**src/rtl/rr_arbiter8.sv**
```systemverilog
// rr_arbiter8: eight-way round-robin arbiter, one-hot and indexed grant.
// Define ARB_TIMEOUT_EN to force release after HOLD_MAX grant cycles.
module rr_arbiter8 #(
  parameter int unsigned HOLD_MAX = 15
) (
  input  logic       clk,
  input  logic       rst_n,
  input  logic [7:0] req,
  input  logic       done,
  output logic [7:0] grant,
  output logic [2:0] grant_num,
  output logic       grant_valid,
  output logic       timeout
);

  typedef enum logic {
    IDLE,
    GRANT
  } state_t;

  state_t     state;
  logic [2:0] ptr;
  logic [2:0] win;
  logic [2:0] idx;
  logic       owner_rel;
  logic       force_rel;

  if (HOLD_MAX < 1 || HOLD_MAX > 255) begin : g_bad_hold_max
    $error("rr_arbiter8: HOLD_MAX must be 1..255");
  end

`ifdef ARB_TIMEOUT_EN
  localparam logic [7:0] HOLD_LAST = 8'(HOLD_MAX - 1);

  logic [7:0] hold_cnt;
  logic       tmo_q;

  assign force_rel = (hold_cnt == HOLD_LAST);
  assign timeout   = tmo_q;
`else
  assign force_rel = 1'b0;
  assign timeout   = 1'b0;
`endif

  // Scan from the highest offset down so the
  // nearest set bit after ptr wins.
  always_comb begin
    win = ptr;
    idx = ptr;
    for (int i = 7; i >= 0; i--) begin
      idx = ptr + 3'(i);
      if (req[idx]) win = idx;
    end
  end

  assign owner_rel = done || !req[grant_num];

  assign grant = grant_valid
               ? (8'b0000_0001 << grant_num)
               : 8'h00;

  always_ff @(posedge clk or negedge rst_n) begin
    if (!rst_n) begin
      state       <= IDLE;
      grant_num   <= 3'd0;
      grant_valid <= 1'b0;
      ptr         <= 3'd0;
`ifdef ARB_TIMEOUT_EN
      hold_cnt    <= 8'd0;
      tmo_q       <= 1'b0;
`endif
    end else begin
`ifdef ARB_TIMEOUT_EN
      tmo_q <= 1'b0;
`endif
      unique case (state)
        IDLE: begin
          if (|req) begin
            state       <= GRANT;
            grant_num   <= win;
            grant_valid <= 1'b1;
            ptr         <= win + 3'd1;
`ifdef ARB_TIMEOUT_EN
            hold_cnt    <= 8'd0;
`endif
          end
        end
        GRANT: begin
          if (owner_rel) begin
            state       <= IDLE;
            grant_valid <= 1'b0;
          end else if (force_rel) begin
            state       <= IDLE;
            grant_valid <= 1'b0;
`ifdef ARB_TIMEOUT_EN
            tmo_q       <= 1'b1;
`endif
          end else begin
`ifdef ARB_TIMEOUT_EN
            if (hold_cnt != 8'hFF)
              hold_cnt <= hold_cnt + 8'd1;
`endif
          end
        end
        default: begin
          state       <= IDLE;
          grant_valid <= 1'b0;
        end
      endcase
    end
  end

endmodule
```
**config.mk**
```make
export PLATFORM = asap7
export DESIGN_NAME = rr_arbiter8
export DESIGN_NICKNAME = d
export VERILOG_FILES = /design/src/rtl/rr_arbiter8.sv
export SDC_FILE = /design/constraint.sdc
export NUM_CORES = 1
export LEC_CHECK = 0
export ABC_AREA = 1
export BUFFER_PORTS_ARGS = -buffer_cell BUFx4_ASAP7_75t_R
export CAP_MARGIN = 20
export CELL_PAD_IN_SITES_DETAIL_PLACEMENT = 1
export CELL_PAD_IN_SITES_GLOBAL_PLACEMENT = 2
export CORE_AREA = 1.5 1.5 9.2 9.4
export CORNER = TC
export CTS_CLUSTER_SIZE = 24
export DETAILED_ROUTE_END_ITERATION = 10
export DIE_AREA = 0 0 10.7 10.9
export MAX_ROUTING_LAYER = M5
export PLACE_DENSITY = 0.87
export REMOVE_ABC_BUFFERS = 1
export SLEW_MARGIN = 30
export SYNTH_ARGS = -nofsm -noshare
export SYNTH_HDL_FRONTEND = slang
export SYNTH_SLANG_ARGS = --single-unit
```
**constraint.sdc**
```tcl
# times in ps, capacitances in fF
create_clock -name clk -period 1140 [get_ports clk]
set_clock_uncertainty 5 [all_clocks]
set_input_delay 0 -clock clk [delete_from_list [all_inputs] [get_ports clk]]
set_output_delay 0 -clock clk [all_outputs]
set_load 2 [all_outputs]
```
==> results.cfg, run 1 <==
[status]
status = finished, final reports clean

[logic_synthesis]
syn_area_cell_um2 = 0.105
synth_cell_type_count = 31
syn-instance-count = 205
synth_area_um2 = 21.4
synth-seq-cells = 8
yosys_warnings = 1
synthFlopType = DFFASRHQNx1
synthArstFlopShare = 1.00
seq_area_frac_synth = 0.141

[cts]
tritoncts = built
postCtsHoldBufs = 3
cts-buffers-inserted = 3
cts_sinks = 8
cts_post_setup_buffers_inserted = 0
cts.reportedPaths.clkPinSlew_ps = 15
worstSkewPairLatency_ps = 37
cts-root-to-sink-buffers = 2
cts.root.buffer_cell = BUFx2
ctsResizeCount = 0
htree_num_levels = 1

[floorplanning]
row_count = 28
core_region_area_um2 = 58.0
die-width_um = 10.7
initial_core_utilization = 0.370
pin_count = 24
dieHeight_um = 10.9
floorplan.die_area_um2 = 117

[timing]
min_period_over_period = 0.418
final_max_slew_viol_count = 0
max-slew-margin-rel = 0.389
final_hold_viol_count = 0
max_slew.worst_pin.slew_ps = 196
setup_repair_after_global_routing_missed_its_margin = no
finalSetupTns_ps = 0
timing.final.setup_violations = 0
period_needed_ps = 477
max_freq_mhz = 2100

[global_route]
globalRoute.totalOverflow = 0
global_route_usage_over_all_layers = 0.0682
grt_start_max_net_pins = 21
first_pass_grt_wire_length_um = 802
vias_in_the_first_global_route = 1725

[route]
drt-m2-wl_um = 217
m3_length_um = 233
wire_per_inst_um = 1.70
dr_wl_m4_um = 14
highest-signal-layer = M5
detail_route.iter0.violations = 54
dr.pass1.iters = 2
routed_wl_um = 492
detailroute.via_count = 1744
vias_per_cell = 6.03
drc = 0
final_antenna_net_count = 0

[worst_setup_path]
required_time_of_the_critical_path_ps = 1156
endpoint_kind = flip-flop
critPathKind = reg2reg
standard_cell_with_the_maximum_stage_delay_on_the_critical_path = DFFASRHQNx1
worst_setup_path_start_kind = flip-flop
max_stage_delay_ps = 140
timing.critical_path.arrival_ps = 493
crit_path_cell_trace = INVx2 > NAND2x1 > AO21x1 > NAND2x1 > AND2x2 > INVx1 > AND2x2 > INVx1 > AO21x1 > INVx1 > OAI21x1 > NAND2x1 > NOR3x1 > NOR2x2
r2r.worst_path.cells = 14
worstPathMaxFanout = 20

[layout]
antenna_cells = 0
final_layout_size_suffix_gt1_frac = 0.245
fin_nets = 246
area_delta_synth_final_pct = 17.5

[placement]
hpwlAfterDp_um = 418
place.gp.congestion = 0.591
port_buffer_cells = 22

[min_path]
min-delay-path-class = in2async

[job]
maxCapViolCount = 0
==> metal layers <==
| metal | track usage | vias up |
|---|---|---|
| M5 | 0.0178 | 0 |
| M1 | - | 716 |
| M3 | 0.101 | 52 |
| M4 | 0.00775 | 23 |
| M6 | - | 0 |
| M7 | - | - |
| M2 | 0.127 | 953 |
==> cell usage after synthesis (4+ instances only) <==
cell type / instances / area [um^2]
AND2x2: 9 / 0.787
AND3x1: 5 / 0.437
AND4x1: 4 / 0.408
AO21x1: 12 / 1.05
AOI21x1: 18 / 2.10
DFFASRHQNx1: 8 / 3.03
INVx1: 28 / 1.22
NAND2x1: 27 / 2.36
NOR2x1: 24 / 2.10
OA21x2: 5 / 0.510
OAI21x1: 26 / 3.03
OR3x1: 9 / 0.787
==> state kept, by name, summed over array words and instances, names as in the netlist <==
name         flops
grant_num        3
grant_valid      1
ptr              3
state            1
==> placed cells by master, fill, tap and decap left out, drive strengths merged <==
cell,count
AOI21,18
OR5,1
OAI21,26
OA21,5
NOR3,1
AND5,2
BUF,28
NOR2,26
AND4,4
TIELO,1
OR4,1
TIEHI,8
AND2,10
INV,33
XNOR2,2
AND3,5
OR3,9
NAND3,1
DFFASRHQN,8
NAND2,29
XOR2,3
AO21,12
==> cells by family after synthesis <==
kind of cell    after synthesis  share of synthesized area
flops                         8                      0.141
other cells                   2                    0.00408
simple gates                 89                      0.392
xor+xnor                      5                     0.0374
buf+inv                      40                      0.113
compound gates               61                      0.312
==> critical path: cells and delay by family (launching register included) <==
kind / cells / cell delay, ps
DFF: 1 / 140
buffers and inverters: 4 / 92
and+or+nand+nor: 7 / 155
AOI/OAI and AO/OA: 3 / 65
==> area by class of cell <==
cell class / instances / area [um^2]
fillers: 420 / 32.8
multi-input cells: 155 / 15.9
flip-flops and latches: 8 / 3.03
repair buffers: 25 / 2.46
well taps: 56 / 1.63
inverters: 33 / 1.56
tie cells: 9 / 0.394
clock buffers: 3 / 0.219
==> final timing paths <==
path	from	slack [ps]	end
setup / recovery	ptr[0]	663	ptr[1]
hold / removal	rst_n	7	state
setup reg to reg	ptr[0]	663	ptr[1]
hold reg to reg	state	82	state
max in group asynchronous	rst_n	1109	grant_num[0]
min in group clk	done	9	state
==> per-stage QoR <==
step / hold slack [ps] / std cells / utilization / setup WS (ps) / area [um^2]
after floorplan: -26.2 / 205 / - / 701 / 20.9
after global placement: -3.23 / 283 / 0.427 / 665 / 24.8
after detailed placement: -3.04 / 283 / 0.427 / 660 / 24.8
after CTS: 6.77 / 289 / 0.435 / 659 / 25.2
after global routing: 6.90 / 289 / 0.435 / 637 / 25.2
final: 6.90 / 289 / 0.435 / 663 / 25.2
Power of run 1 is left out: the tool's default activity adds up to more than one toggle a clock period on the data nets, which glitch-free logic cannot reach.
==> run 2, diff against run 1 <==
--- a/config.mk
+++ b/config.mk
@@ -5,18 +5,18 @@
 export SDC_FILE = /design/constraint.sdc
 export NUM_CORES = 1
 export LEC_CHECK = 0
-export ABC_AREA = 1
+export ABC_AREA = 0
 export BUFFER_PORTS_ARGS = -buffer_cell BUFx4_ASAP7_75t_R
 export CAP_MARGIN = 20
 export CELL_PAD_IN_SITES_DETAIL_PLACEMENT = 1
 export CELL_PAD_IN_SITES_GLOBAL_PLACEMENT = 2
-export CORE_AREA = 1.5 1.5 9.2 9.4
+export CORE_AREA = 1.5 1.5 9.3 9.5
 export CORNER = TC
 export CTS_CLUSTER_SIZE = 24
 export DETAILED_ROUTE_END_ITERATION = 10
-export DIE_AREA = 0 0 10.7 10.9
+export DIE_AREA = 0 0 10.8 11
 export MAX_ROUTING_LAYER = M5
-export PLACE_DENSITY = 0.87
+export PLACE_DENSITY = 0.84
 export REMOVE_ABC_BUFFERS = 1
 export SLEW_MARGIN = 30
 export SYNTH_ARGS = -nofsm -noshare
==> constraint.sdc (replaced) <==
# times in ps, capacitances in fF
create_clock -name clk -period 450 [get_ports clk]
set_clock_uncertainty 5 [all_clocks]
set_input_delay 0 -clock clk [delete_from_list [all_inputs] [get_ports clk]]
set_output_delay 0 -clock clk [all_outputs]
set_load 2 [all_outputs]
==> results.cfg, run 2 <==
[status]
status = finished, final reports clean

[cts]
cts_sinks = 8
cts_post_setup_buffers_inserted = 0
cts-root-to-sink-buffers = 2
ctsResizeCount = 0
tritoncts = built
cts.root.buffer_cell = BUFx2
postCtsHoldBufs = 3
worstSkewPairLatency_ps = 38
cts.reportedPaths.clkPinSlew_ps = 15
htree_num_levels = 1
cts-buffers-inserted = 3

[logic_synthesis]
post-synth-top-area-fraction = 0.139
netlist_top_cells_count = INVx1 (22), OA211x2 (21), NAND2x1 (14)
synthFlopType = DFFASRHQNx1
synthDominantAreaCellType = DFFASRHQNx1
synth-seq-cells = 8
synth_cell_type_count = 42
seq_area_frac_synth = 0.139
synthMostInstantiatedCell = INVx1
yosys_warnings = 1
syn_area_cell_um2 = 0.118
synth_area_um2 = 21.8
synth.area.top_cells = DFFASRHQNx1 (14%), OA211x2 (11%), NAND2x1 (5.6%), OA21x2 (5.1%), INVx1 (4.4%)
synthArstFlopShare = 1.00
syn-instance-count = 185

[global_route]
vias_in_the_first_global_route = 1709
first_pass_grt_wire_length_um = 809
global_route_usage_over_all_layers = 0.0678
globalRoute.totalOverflow = 0
grt_start_max_net_pins = 40

[layout]
finalInstanceArea_um2 = 25.7
final_layout_size_suffix_gt1_frac = 0.443
layout.cells.most_common_list = INVx1 (22), BUFx4 (22), OA211x2 (21)
area_delta_synth_final_pct = 17.8
biggestRegsByFlops = grant_num x3, ptr x3
fin_nets = 225
antenna_cells = 0

[floorplanning]
die-width_um = 10.8
core_region_area_um2 = 60.9
dieHeight_um = 11
pin_count = 24
floorplan.die_area_um2 = 119
row_count = 29
initial_core_utilization = 0.358

[worst_setup_path]
crit_start = ptr[1]
crit_path_cell_trace = BUFx6f > AND2x4 > XNOR2x2 > NOR3x1 > OR4x1 > AO31x2 > AO221x1 > AOI211x1 > XOR2x1 > OA21x2
required_time_of_the_critical_path_ps = 467
worst-r2r-setup-slack_ps = 40
max_stage_delay_ps = 60
setup.worst_path.end = ptr[1]
regToRegStartpoint = ptr[1]
timing.critical_path.arrival_ps = 427
worstPathMaxFanout = 39
worst_setup_path_start_kind = flip-flop
critical_path.reg2reg.endpoint = ptr[1]
standard_cell_with_the_maximum_stage_delay_on_the_critical_path = DFFASRHQNx1
endpoint_kind = flip-flop
r2r.worst_path.cells = 10
critPathKind = reg2reg

[timing]
max_freq_mhz = 2440
setup_repair_after_global_routing_missed_its_margin = no
timing.final.setup_violations = 0
final.setup.worst_slack_ps = 39.7
min_period_over_period = 0.912
final_hold_viol_count = 0
max_slew.worst_pin.slew_ps = 121
max-slew-margin-rel = 0.622
period_needed_ps = 410
final_max_slew_viol_count = 0

[route]
detailroute.via_count = 1774
vias_per_cell = 6.57
wire_per_inst_um = 1.84
final_antenna_net_count = 0
routed_wl_um = 496
detail_route.iter0.violations = 50
drc = 0
dr.pass1.iters = 4

[min_path]
min-delay-path-class = in2reg

[placement]
placement.cell_area_um2 = 25.3
port_buffer_cells = 22
hpwlAfterDp_um = 407
place.gp.congestion = 0.546
placement.setup.worst_slack_ps = 47.3

[job]
maxCapViolCount = 0
-- run 2: cell types whose count changed in the layout (fill, tap and decap cells not counted), moves of 4 or more --
| cell | before | now |
|---|---|---|
| AOI21x1 | 18 | 7 |
| OA211x2 | 0 | 21 |
| OAI21x1 | 26 | 3 |
| AOI211x1 | 0 | 5 |
| AO21x1 | 12 | 8 |
| INVx1 | 28 | 22 |
| OA21x2 | 5 | 11 |
| NOR2x1 | 24 | 8 |
| BUFx3 | 0 | 4 |
| AO211x2 | 0 | 4 |
| NAND2x1 | 27 | 14 |
-- run 2: cell families (layout without fill, tap and decap cells) --
group / after synthesis / after routing / synth area share
flip-flops: 8 / 8 / 0.139
XOR/XNOR: 10 / 10 / 0.0755
other: 2 / 9 / 0.00401
buffers and inverters: 36 / 56 / 0.106
AO/OA/AOI/OAI: 69 / 69 / 0.415
AND/OR/NAND/NOR: 60 / 60 / 0.261
-- run 2: metrics by stage --
step | hold slack [ps] | utilization | cells | setup TNS [ps]
final | 4.92 | 0.422 | 270 | 0
after global routing | 5.33 | 0.422 | 270 | 0
after CTS | 4.27 | 0.422 | 270 | 0
after detailed placement | -2.80 | 0.415 | 264 | 0
after global placement | -2.83 | 0.415 | 264 | 0
after floorplan | -26.2 | - | 179 | -150
-- run 2: final cells by class --
type / instances / area (um^2)
clock buffer: 3 / 0.219
fill: 420 / 35.2
inverter: 23 / 1.02
multi-input combinational: 139 / 16.4
sequential: 8 / 3.03
tap: 58 / 1.69
tie: 9 / 0.394
timing repair buffer: 30 / 2.96
-- run 2: worst min path at each step --
stage / end / cells after the start / startpoint
after global placement: grant_num[2] / 1 / rst_n
after global routing: state / 4 / done
final: grant_valid / 4 / done
after CTS: grant_valid / 4 / done
after detailed placement: grant_num[2] / 1 / rst_n
after floorplan: grant_num[0] / 0 / rst_n
-- run 2: worst max-delay path: cells and delay by family, from the launching register on --
kind	cells	cell delay [ps]
simple gates	3	109
compound gates	4	107
xor+xnor	2	63
flops	1	60
buf+inv	1	33
-- run 2: metal layers --
metal	track usage	part of all wire	routed length [um]	vias to the layer above
M7	-	0	0	-
M6	-	0	0	0
M5	0.0221	0.050	25	0
M4	0.00592	0.050	25	19
M3	0.100	0.49	243	81
M2	0.125	0.41	202	962
M1	-	-	-	712
Power of run 2 is left out for the same reason.
